### src/rtl/q100_dtcm_arb.sv
// rtl/q100_dtcm_arb.sv - two-port DTCM arbiter and access sequencer
//
// Shares a single-port, byte-laned DTCM between the core LSU and a DMA/debug
// port. LSU has default priority; a starvation counter forces a DMA grant
// after STARVE_LIMIT consecutive DMA denials. Stores are lane-replicated with
// per-byte enables; loads are realigned and sign/zero-extended. Every grant
// produces exactly one response one cycle later on the winning port.
//
// Ports:
//   clk, rst                  clock, synchronous active-high reset
//   lsu_*_i / lsu_*_o         LSU request (req, we, addr, size, unsigned,
//                             wdata) and response (gnt, rvalid, rdata, err)
//   dma_*_i / dma_*_o         same set for the DMA/debug port
//   dtcm_addr_o               byte address to the DTCM
//   dtcm_we_o                 per-byte write enables
//   dtcm_data_o               lane-replicated write data
//   dtcm_data_i               DTCM read word, valid the cycle after address

module q100_dtcm_arb #(
   parameter int DATA_W       = 32,
   parameter int ADDR_W       = 12,
   parameter int BANKS        = 4,
   parameter int STARVE_LIMIT = 8
) (
   input  logic              clk,
   input  logic              rst,
   input  logic              lsu_req_i,
   input  logic              lsu_we_i,
   input  logic [ADDR_W-1:0] lsu_addr_i,
   input  logic [1:0]        lsu_size_i,
   input  logic              lsu_unsigned_i,
   input  logic [DATA_W-1:0] lsu_wdata_i,
   output logic              lsu_gnt_o,
   output logic              lsu_rvalid_o,
   output logic [DATA_W-1:0] lsu_rdata_o,
   output logic              lsu_err_o,
   input  logic              dma_req_i,
   input  logic              dma_we_i,
   input  logic [ADDR_W-1:0] dma_addr_i,
   input  logic [1:0]        dma_size_i,
   input  logic              dma_unsigned_i,
   input  logic [DATA_W-1:0] dma_wdata_i,
   output logic              dma_gnt_o,
   output logic              dma_rvalid_o,
   output logic [DATA_W-1:0] dma_rdata_o,
   output logic              dma_err_o,
   output logic [ADDR_W-1:0] dtcm_addr_o,
   output logic [BANKS-1:0]  dtcm_we_o,
   output logic [DATA_W-1:0] dtcm_data_o,
   input  logic [DATA_W-1:0] dtcm_data_i
);

   logic [3:0]        starve_cnt;
   logic              force_dma;
   logic              lsu_win;
   logic              dma_win;
   logic              any_gnt;
   logic              sel_we;
   logic              sel_uns;
   logic [ADDR_W-1:0] sel_addr;
   logic [1:0]        sel_size;
   logic [DATA_W-1:0] sel_wdata;
   logic              mis;

   logic              rsp_lsu;
   logic              rsp_dma;
   logic              rsp_err;
   logic              rsp_load;
   logic [1:0]        rsp_lane;
   logic [1:0]        rsp_size;
   logic              rsp_uns;
   logic [7:0]        rd_byte;
   logic [15:0]       rd_half;
   logic [DATA_W-1:0] rd_ext;

   // DMA wins when it is alone or has been denied STARVE_LIMIT times in a row.
   assign force_dma = dma_req_i && (starve_cnt == 4'(STARVE_LIMIT));
   assign dma_win   = !rst && dma_req_i && (!lsu_req_i || force_dma);
   assign lsu_win   = !rst && lsu_req_i && !dma_win;
   assign any_gnt   = lsu_win || dma_win;
   assign lsu_gnt_o = lsu_win;
   assign dma_gnt_o = dma_win;

   always_comb begin
      if (dma_win) begin
         sel_we    = dma_we_i;
         sel_uns   = dma_unsigned_i;
         sel_addr  = dma_addr_i;
         sel_size  = dma_size_i;
         sel_wdata = dma_wdata_i;
      end else begin
         sel_we    = lsu_we_i;
         sel_uns   = lsu_unsigned_i;
         sel_addr  = lsu_addr_i;
         sel_size  = lsu_size_i;
         sel_wdata = lsu_wdata_i;
      end
   end

   assign mis = (sel_size == 2'b11) ||
                (sel_size == 2'b01 && sel_addr[0]) ||
                (sel_size == 2'b10 && sel_addr[1:0] != 2'b00);

   assign dtcm_addr_o = any_gnt ? sel_addr : '0;

   // Misaligned stores are still granted (so the requester is released) but
   // never touch memory.
   always_comb begin
      dtcm_we_o   = '0;
      dtcm_data_o = '0;
      if (any_gnt && sel_we && !mis) begin
         case (sel_size)
            2'b00: begin
               dtcm_we_o   = BANKS'(1) << sel_addr[1:0];
               dtcm_data_o = {BANKS{sel_wdata[7:0]}};
            end
            2'b01: begin
               dtcm_we_o   = BANKS'(3) << {sel_addr[1], 1'b0};
               dtcm_data_o = {(BANKS/2){sel_wdata[15:0]}};
            end
            default: begin
               dtcm_we_o   = '1;
               dtcm_data_o = sel_wdata;
            end
         endcase
      end
   end

   always_ff @(posedge clk) begin
      if (rst) begin
         starve_cnt <= '0;
         rsp_lsu    <= 1'b0;
         rsp_dma    <= 1'b0;
         rsp_err    <= 1'b0;
         rsp_load   <= 1'b0;
         rsp_lane   <= '0;
         rsp_size   <= '0;
         rsp_uns    <= 1'b0;
      end else begin
         if (!dma_req_i || dma_win)
            starve_cnt <= '0;
         else
            starve_cnt <= starve_cnt + 4'd1;
         rsp_lsu  <= lsu_win;
         rsp_dma  <= dma_win;
         rsp_err  <= any_gnt && mis;
         rsp_load <= any_gnt && !sel_we && !mis;
         rsp_lane <= sel_addr[1:0];
         rsp_size <= sel_size;
         rsp_uns  <= sel_uns;
      end
   end

   assign rd_byte = dtcm_data_i[{rsp_lane, 3'b000} +: 8];
   assign rd_half = dtcm_data_i[{rsp_lane[1], 4'b0000} +: 16];

   always_comb begin
      case (rsp_size)
         2'b00:   rd_ext = {{(DATA_W-8){~rsp_uns & rd_byte[7]}}, rd_byte};
         2'b01:   rd_ext = {{(DATA_W-16){~rsp_uns & rd_half[15]}}, rd_half};
         default: rd_ext = dtcm_data_i;
      endcase
   end

   // Gating with rst drops a response whose grant preceded a reset cycle.
   assign lsu_rvalid_o = rsp_lsu && !rst;
   assign dma_rvalid_o = rsp_dma && !rst;
   assign lsu_err_o    = rsp_lsu && rsp_err && !rst;
   assign dma_err_o    = rsp_dma && rsp_err && !rst;
   assign lsu_rdata_o  = (rsp_lsu && rsp_load && !rst) ? rd_ext : '0;
   assign dma_rdata_o  = (rsp_dma && rsp_load && !rst) ? rd_ext : '0;

endmodule

### config.mk
export PLATFORM = asap7
export DESIGN_NAME = q100_dtcm_arb
export DESIGN_NICKNAME = d
export VERILOG_FILES = /design/src/rtl/q100_dtcm_arb.sv
export SDC_FILE = /design/constraint.sdc
export NUM_CORES = 1
export LEC_CHECK = 0
export BUFFER_PORTS_ARGS = -buffer_cell BUFx3_ASAP7_75t_R
export CAP_MARGIN = 0
export CORE_MARGIN = 2
export CORE_UTILIZATION = 48
export CORNER = TC
export DETAILED_ROUTE_END_ITERATION = 6
export PLACE_DENSITY = 0.95
export SYNTH_ARGS = -nofsm -noshare
export SYNTH_HDL_FRONTEND = slang
export SYNTH_SLANG_ARGS = --single-unit
### constraint.sdc
# times in ps, capacitances in fF
create_clock -name clk -period 1100 [get_ports clk]
set_clock_uncertainty 10 [all_clocks]
set_input_delay 220 -clock clk [delete_from_list [all_inputs] [get_ports clk]]
set_output_delay 220 -clock clk [all_outputs]
set_load 1 [all_outputs]
# Word level (Yosys, flattened, before mapping)
# Cells that the tools add are included.
# classes
add_sub_neg,1
n_eq_ne,5
n_shift,4
mux,13
n_bitwise,3
reduce_logical,37
# op_table
op,count
2-to-1 mux 32 bit,4
one-hot mux 32 bit (2 select lines),2
variable part select 32 x 6 -> 16 bit,1
variable part select 32 x 6 -> 8 bit,1
2-to-1 mux 12 bit,2
logical AND 1 bit,22
one-hot mux 4 bit (2 select lines),1
zero test 1 bit,6
logical OR 1 bit,5
adder 4 x 1 -> 4 bit (second input constant),1
== test 2 x 1 -> 1 bit (second input constant),2
== test 2 bit (second input constant),2
== test 4 bit (second input constant),1
zero test 2 bit,2
2-to-1 mux 4 bit,1
<< shifter 1 x 2 -> 4 bit (first input constant),1
<< shifter 2 x 2 -> 4 bit (first input constant),1
bitwise AND 1 bit,2
2-to-1 mux 1 bit,2
2-to-1 mux 2 bit,1
nonzero test 2 bit,1
OR reduction 2 bit,1
inverter 1 bit,1
# totals
register_bits,13
input_bits,132
output_inout_bits,118

# Longest topological paths before layout
# Gate-level depths: netlist (run 1).
# depth
ltp_word,12
ltp_mapped,10

# Worst setup path before layout (run 1)
# No wires, ideal clock.
# synth_path
path_type,in2out
startpoint,input lsu_req_i
endpoint,output dtcm_data_o[14]
arrival_time_ps,459.7
t_required_ps,870.0
slack_ps,410.3
stages,9
path_buffers,3
path_cell_list,BUFx4f > INVx2 > AO31x2 > BUFx4f > AOI221x1 > OA21x2 > OA21x2 > BUFx3 > OA211x2
# synth_via
elab_chain_cells,11
elab_cells_between_ends,25
classes_between,eq/ne (3); mux (6); reduce/logical (16)
# synth_rtl
element,line_no,rtl
from (decl),27,"input logic lsu_req_i,"
zero test 1 bit,78,assign dma_win = !rst && dma_req_i && (!lsu_req_i || force_dma);
logical OR 1 bit,78,
logical AND 1 bit,78,
2-to-1 mux 2 bit,85,if (dma_win) begin
== test 2 x 1 -> 1 bit,"101, 112",
logical AND 1 bit,101,(sel_size == 2'b01 && sel_addr[0]) ||
logical OR 1 bit,100,assign mis = (sel_size == 2'b11) ||
logical OR 1 bit,101,
zero test 1 bit,111,if (any_gnt && sel_we && !mis) begin
logical AND 1 bit,111,
2-to-1 mux 32 bit (*),111,
to (decl),49,"output logic [DATA_W-1:0] dtcm_data_o,"
# Every way passes the cells marked *; elsewhere a longest branch is shown, timed or not.

# Worst setup path in the final report (run 1)
# layout_path
startpoint,input lsu_req_i
endpoint,output dtcm_data_o[10]
# Same word-level chain as after synthesis.

==> results.md, run 1 <==
* Status: completed
* I/O pin count at 250
* Initial DRT Pass Iterations at 4
* Clock power share at a little over a tenth
* Req. time, crit path at 870 ps
* Adder and majority gate portion of the synthesized area at 0%
* Cell taking the most area after synthesis: AND2x2
* Syn_nets at around 600
* Post-DP HPWL at 1630 um
* Fin util at ~73%
* RSZ-0062 raised after global routing: no
* Syn-to-layout area delta at 45.9%
* PwrDens at 1120 mW/mm^2
* Endpoint class of the critical path: output port
* Synth cell types at 29
* Simple-gate portion of the synthesized area at between 40% and 50%
* Fillers at just under 500
* Hold path depth at 1
* Internal power at ~0.046 mW
* Die Area at ~190 um^2
* Crit path launch type: primary input
* Post-Place Cell Area at 66.6 um^2
* Top cell type's share of synthesized area at 15.3%
* Total GRT Usage at about 11%
* Final WS setup at a little over 200 ps
* Syn Area/Cell at around 0.1 um^2
* Largest family of logic cells by synthesized area: simple AND/OR/NAND/NOR gates
* Min-Delay Path Class: flip-flop to flip-flop
* Seq cells post-synth at 13
* Initial Util at between 40% and 50%
* Crit path time final at 896 ps
* Setup WS pre-CTS at approximately 210 ps
* CP Max Fanout at 39
* Sequential Power Share at a little over a fifth
* Max Root-Sink Buffers at 2
* Routed WL at about 1900 um
* Post-route clock period utilization at about four fifths
* Wire per inst at around 2.5 um
* Vias at between 5k and 6k
* Hold Vio Cnt, Final at 0
* Commonest non-fill, non-tap cells in the layout: BUFx3 (250), AND2x2 (80), OA21x2 (63), AND3x1 (47), NOR2x1 (45)
* Clock Latency Late Sink at between 40 and 50 ps
* Violation count after the first detailed-route iteration at roughly 130
* F_max at 1120 MHz
* Commonest non-fill, non-tap cell in the layout: BUFx3
* Comb pwr share at between 60% and 70%
* Placer Congestion at 0.591
* Hold buffers post-CTS at 0
* DRT antenna net count at 0
* DRC Markers at 0
* Sequential share of the synthesized area at 8.26%
* Xor/xnor share of the synthesized area at less than 1%
* Layout Nets at 816
* Total CTS buffers at 3
* Area contributors post-synth: AND2x2 (15%), OA21x2 (14%), AND3x1 (9.0%), NOR2x1 (8.6%), DFFHQNx1 (8.3%)
* First-pass GRT wire length at roughly 2700 um
* CTS root buf: BUFx2
* Cells after Synth at between 400 and 500
* Post-synthesis cell area at roughly 46 um^2
* CTS Sinks at 13
* Switching Share at between 30% and 40%
* Vias per cell at approximately 7.0
* Slew Limit Fails at 0
* YS warnings at 1
* Die Y at between 10 and 15 um
* GRT overflow at 0
* Finished Layout Cells at around 750
* Area fraction in compound gates after synthesis at approximately two fifths
* Number of max-cap violations at 0
* Resized cells post-CTS at 0
* Die W at 13.8 um
* Share of cells above drive strength 1 at about two thirds
* Port Buffers at around 250
* Count of final setup violators at 0
* Crit path kind: primary input to output port
* Least-Margin Pin Slew at between 200 and 250 ps
* Area of the core at 91.9 um^2
* Headroom to the max-slew limit at 35.5%
* Setup Buffers After CTS at 0
* Final Total Pwr at ~0.075 mW
* Cell total after placement at 749
* Largest net degree at the start of global routing at 41
* Clock transition at path regs at about 24 ps
* Leak Pwr at roughly 75 nW
* H-Tree Level Count at 1
* Fin Setup TNS at 0 ps
* Rows at 35
* Fin area at 66.9 um^2
* Net switching power at 0.0290 mW
* Critical Path AT at 666 ps
* CTS tree: done
* R2R depth at 6
* Hold slack at 64.4 ps
* Peak supply drop at around 470 uV
* Vias in the first global route at between 4k and 5k
* Antenna cell count at 0
-- critical path, stage by stage --
cell and delay [ps]:
BUFx3 22, INVx2 10, AO31x2 75, AOI221x1 132, OA21x2 51, OA21x2 55
OA211x2 64, BUFx3 20
-- Yosys cell counts, drive strengths merged --
cell	n
AND2	80
AND3	47
OA211	22
NOR2	45
DFFHQN	13
AOI221	4
AO22	3
OAI21	8
NAND2	9
OAI22	5
AOI22	5
XOR2	1
AOI21	2
OA21	63
AO221	6
OR4	1
OR2	17
AO21	41
XNOR2	1
OA222	1
OA31	1
BUF	41
OR3	12
INV	34
AND4	7
AO31	1
-- registers in the layout, summed over array words and instances, names as in the netlist --
name,cells
rsp_lsu,1
rsp_size,2
starve_cnt,4
rsp_dma,1
rsp_uns,1
rsp_load,1
rsp_lane,2
rsp_err,1
-- layer usage --
layer | GRT usage [%] | wire length (um) | part of all wire (%) | vias to the layer above
M7 | 0 | 0 | 0 | -
M6 | 0 | 0 | 0 | 2
M5 | 5.81 | 171 | 9.2 | 2
M4 | 9.70 | 363 | 20 | 141
M3 | 20.0 | 770 | 41 | 486
M2 | 19.6 | 556 | 30 | 2577
M1 | - | - | - | 2057
-- logic make-up (layout without fill, tap and decap cells) --
family / count (synthesis) / count (layout)
AO/OA/AOI/OAI: 162 / 162
buffers and inverters: 75 / 288
AND/OR/NAND/NOR: 218 / 218
XOR/XNOR: 2 / 2
flip-flops: 13 / 13
-- area by class of cell --
| class | instances | area, um^2 | area share, % |
|---|---|---|---|
| well taps | 70 | 2.04 | 3.05 |
| flip-flops and latches | 13 | 3.79 | 5.66 |
| repair buffers | 250 | 21.9 | 32.7 |
| clock buffers | 4 | 0.292 | 0.436 |
| multi-input cells | 382 | 37.4 | 55.9 |
| inverters | 34 | 1.50 | 2.24 |
-- power groups by stage --
stage / clock, mW / sequential, mW / combinational [mW]
after CTS: 0.00798 / 0.0158 / 0.0512
after detailed placement: 0 / 0.0164 / 0.0511
final: 0.00795 / 0.0158 / 0.0514
after global routing: 0.00841 / 0.0159 / 0.0534
after floorplan: 0 / 0.0159 / 0.0349
after global placement: 0 / 0.0163 / 0.0503
-- path summary, 6_finish.rpt --
kind / slack [ps] / end / from
max: 204 / dtcm_data_o[10] / lsu_req_i
max reg2reg: 676 / rsp_err$_SDFF_PP0_ / starve_cnt[0]$_SDFF_PP0_
min reg2reg: 64 / starve_cnt[0]$_SDFF_PP0_ / starve_cnt[0]$_SDFF_PP0_
min: 64 / starve_cnt[0]$_SDFF_PP0_ / starve_cnt[0]$_SDFF_PP0_
(Power assumes the default switching activity.)
==> inputs of run 2 (changes only) <==
- ABC_AREA: default -> 1
- CORE_UTILIZATION: 48 -> 46
- PLACE_DENSITY: 0.95 -> 0.9
- clock period: 1100 -> 860 ps (I/O delays scaled with it)
==> run 2 against run 1 <==
Compared with the run above: critical endpoint is now dtcm_data_o[30]; worst hold slack lost 6.7 ps; total power grew 44%; critical path type unchanged; count of clock-buffer cells in the layout is the same; flip-flop and latch count is the same; die area grew 12%; non-clock buffer count grew 10; register-to-register slack lost 220 ps; core utilization shrank 4.5 points; area after synthesis grew 13%; sequential power grew 24%.
==> results.md, run 2 <==
* Port Buffers at 249 (unchanged)
* DRT antenna net count at 0 (unchanged)
* Critical Path AT at 589 ps (was 666 ps)
* Vias in the first global route at 5222 (was 4895)
* Simple-gate portion of the synthesized area at 46.3% (was 41.8%)
* Total CTS buffers at 3 (unchanged)
* CTS tree: done (unchanged)
* Setup Buffers After CTS at 0 (unchanged)
* RSZ-0062 raised after global routing: no (unchanged)
* CP Cell Sequence: BUFx3 > INVx1 > AOI21x1 > BUFx3 > OAI21x1 > NAND2x1 > OAI21x1 > NAND3x1 > BUFx3 > NOR2x1 > BUFx3 (was BUFx3 > INVx2 > AO31x2 > AOI221x1 > OA21x2 > OA21x2 > OA211x2 > BUFx3)
* Clock Latency Late Sink at 43 ps (was 41 ps)
* Status: completed (unchanged)
* Area of the core at 108 um^2 (was 91.9 um^2)
* Vias per cell at 6.82 (was 6.99)
* Crit path kind: primary input to output port (unchanged)
* Hold path depth at 1 (unchanged)
* M3 global-route usage at 20.2% (was 20.0%)
* GRT overflow at 0 (unchanged)
* Top cell type's share of synthesized area at 13.8% (was 15.3%)
* M4 GRT Util at 6.18% (was 9.70%)
* Cell depth of the worst setup path at 11 (was 8)
* Async S/R FF share, synth at 0% (unchanged)
* Synth cell types at 26 (was 29)
* Commonest non-fill, non-tap cells in the layout: BUFx3 (260), NAND2x1 (78), NOR2x1 (77), AOI21x1 (61), OAI21x1 (42) (was BUFx3 (250), AND2x2 (80), OA21x2 (63), AND3x1 (47), NOR2x1 (45))
* Crit path launch type: primary input (unchanged)
* Buf+Inv Stages, Crit Path at 5 (was 3)
* Count of final setup violators at 0 (unchanged)
* Req. time, crit path at 678 ps (was 870 ps)
* Dominant synthesized flop cell: DFFHQNx1 (unchanged)
* Number of flip-flops in the largest register at 4 (unchanged)
* Sequential share of the synthesized area at 7.33% (was 8.26%)
* Min-Delay Path Class: flip-flop to flip-flop (unchanged)
* Reg with most FFs: starve_cnt (unchanged)
* Largest regs: starve_cnt x4, rsp_lane x2, rsp_size x2 (unchanged)
* Post-route clock period utilization at between 80% and 90%
* Clock transition at path regs at 26 ps (was 24 ps)
* Wire per inst at 2.39 um (was 2.47 um)
* Crit path max-delay family: buffers and inverters (was compound AO/OA/AOI/OAI gates)
* Largest family of logic cells by synthesized area: simple AND/OR/NAND/NOR gates (unchanged)
* Number of max-cap violations at 0 (unchanged)
* Total GRT Usage at 10.5% (was 11.1%)
* Crit path from: lsu_req_i (unchanged)
* Leak Pwr at 73.5 nW (was 75.1 nW)
* Top cells by count, synth: NAND2x1 (78), NOR2x1 (77), AOI21x1 (61), OAI21x1 (42), AND2x2 (39) (was AND2x2 (80), OA21x2 (63), AND3x1 (47), NOR2x1 (45), AO21x1 (41))
* Crit path time final at approximately 770 ps
* Largest net degree at the start of global routing at 33 (was 41)
* Post-Place Cell Area at 73.5 um^2 (was 66.6 um^2)
* Least-Margin Pin Slew at 270 ps (was 207 ps)
* Antenna cell count at 0 (unchanged)
* Most Frequent Cell on Critical Path: BUFx3
* Crit-path slowest cell: BUFx3 (was AOI221x1)
* Rows at 38 (was 35)
* Cell taking the most area after synthesis: AOI21x1 (was AND2x2)
* Xor/xnor share of the synthesized area at 0.310% (was 0.699%)
* Cells after Synth at 494 (was 470)
* Worst r2r src: starve_cnt[0]$_SDFF_PP0_ (unchanged)
* Syn-to-layout area delta at 42.9% (was 45.9%)
* Cell with the most instances after synthesis: NAND2x1 (was AND2x2)
* Peak supply drop at 782 uV (was 472 uV)
* Die Y at 14.6 um (was 13.8 um)
* Placer Congestion at 0.603 (was 0.591)
* Syn_nets at 626 (was 602)
* Hold Startpoint: starve_cnt[0]$_SDFF_PP0_ (unchanged)
* Post-synthesis cell area at 51.7 um^2 (was 45.9 um^2)
* Resized cells post-CTS at 0 (unchanged)
* F_max at around 1300 MHz
* Grt M2 use at 19.0% (was 19.6%)
* Hold buffers post-CTS at 0 (unchanged)
* Initial Util at 47.9% (was 49.9%)
* CTS root buf: BUFx2 (unchanged)
* H-Tree Level Count at 1 (unchanged)
* YS warnings at 1 (unchanged)
* Hold Vio Cnt, Final at 0 (unchanged)
* Die Area at 213 um^2 (was 190 um^2)
* Adder and majority gate portion of the synthesized area at 0% (unchanged)
* Area fraction in compound gates after synthesis at 37.6% (was 39.1%)
* Max Root-Sink Buffers at 2 (unchanged)
* Crit-path max cell delay at 68 ps (was 132 ps)
* I/O pin count at 250 (unchanged)
* Fin Setup TNS at 0 ps (unchanged)
* Fin area at 73.9 um^2 (was 66.9 um^2)
* Die W at 14.6 um (was 13.8 um)
* Syn Area/Cell at 0.105 um^2 (was 0.0976 um^2)
* R2R depth at 9 (was 6)
* Violation count after the first detailed-route iteration at 86 (was 128)
* Setup WS pre-CTS at 97.9 ps (was 215 ps)
* Area contributors post-synth: AOI21x1 (14%), NAND2x1 (13%), NOR2x1 (13%), OAI21x1 (9.5%), DFFHQNx1 (7.3%) (was AND2x2 (15%), OA21x2 (14%), AND3x1 (9.0%), NOR2x1 (8.6%), DFFHQNx1 (8.3%))
* Post-DP HPWL at 1700 um (was 1630 um)
* Endpoint class of the critical path: output port (unchanged)
* PwrDens at 1470 mW/mm^2 (was 1120 mW/mm^2)
* CP Max Fanout at 29 (was 39)
* Commonest non-fill, non-tap cell in the layout: BUFx3 (unchanged)
* Vias at 5437 (was 5265)
* Final WS setup at 89.1 ps (was 204 ps)
* Headroom to the max-slew limit at 15.7% (was 35.5%)
* GR peak layer: M3 (unchanged)
* Seq cells post-synth at 13 (unchanged)
* Routed WL at 1900 um (was 1860 um)
* Share of cells above drive strength 1 at 48.5% (was 64.7%)
* CTS Sinks at 13 (unchanged)
* Initial DRT Pass Iterations at 4 (unchanged)
* Layout Nets at 854 (was 816)
* Slew Limit Fails at 0 (unchanged)
* First-pass GRT wire length at 2850 um (was 2730 um)
* DRC Markers at 0 (unchanged)
==> run 2: cell count changes after synthesis, moves of 13 or more <==
cell	delta
AND2x2	-41
AND3x1	-38
AOI21x1	+59
INVx1	-13
NAND2x1	+69
NAND3x1	+21
NOR2x1	+32
OA211x2	-22
OA21x2	-36
OAI21x1	+34
OR2x2	-16
==> run 2: through the flow <==
step	total power [mW]	hold slack, ps	utilization [%]	instances
after detailed placement	0.0946	58.2	68.0	793
final	0.108	57.8	68.4	797
after floorplan	0.0709	55.8	-	494
after CTS	0.108	57.7	68.4	797
after global routing	0.112	59.9	68.4	797
after global placement	0.0935	58.3	68.0	793
==> run 2: path summary, 6_finish.rpt <==
check | end | slack, ps
worst min-delay path | starve_cnt[0]$_SDFF_PP0_ | 58
worst max register to register | rsp_uns$_SDFF_PP0_ | 458
worst min register to register | starve_cnt[0]$_SDFF_PP0_ | 58
worst max-delay path | dtcm_data_o[30] | 89
==> run 2: final cells by class <==
| class | count | area, um^2 |
|---|---|---|
| well taps | 76 | 2.22 |
| inverters | 24 | 1.12 |
| clock buffers | 4 | 0.423 |
| multi-input cells | 420 | 43.6 |
| flip-flops and latches | 13 | 3.79 |
| repair buffers | 260 | 22.7 |
| fillers | 584 | 34.1 |
==> run 2: cell families after synthesis <==
logic type	Yosys count
AO/OA/AOI/OAI	173
XOR/XNOR	1
buffers and inverters	61
flip-flops	13
AND/OR/NAND/NOR	246
==> run 2: power by group <==
part / total, mW / leakage (nW) / internal, mW / switching [mW]
clock: 0.0144 / 0.512 / 0.00842 / 0.00593
sequential: 0.0196 / 2.92 / 0.0186 / 0.000955
combinational: 0.0745 / 70.0 / 0.0327 / 0.0418
==> run 2: metal layers <==
| metal | wire (um) | vias up |
|---|---|---|
| M2 | 554 | 2688 |
| M4 | 297 | 147 |
| M1 | - | 2112 |
| M7 | 0 | - |
| M6 | 0 | 0 |
| M5 | 202 | 0 |
| M3 | 847 | 490 |
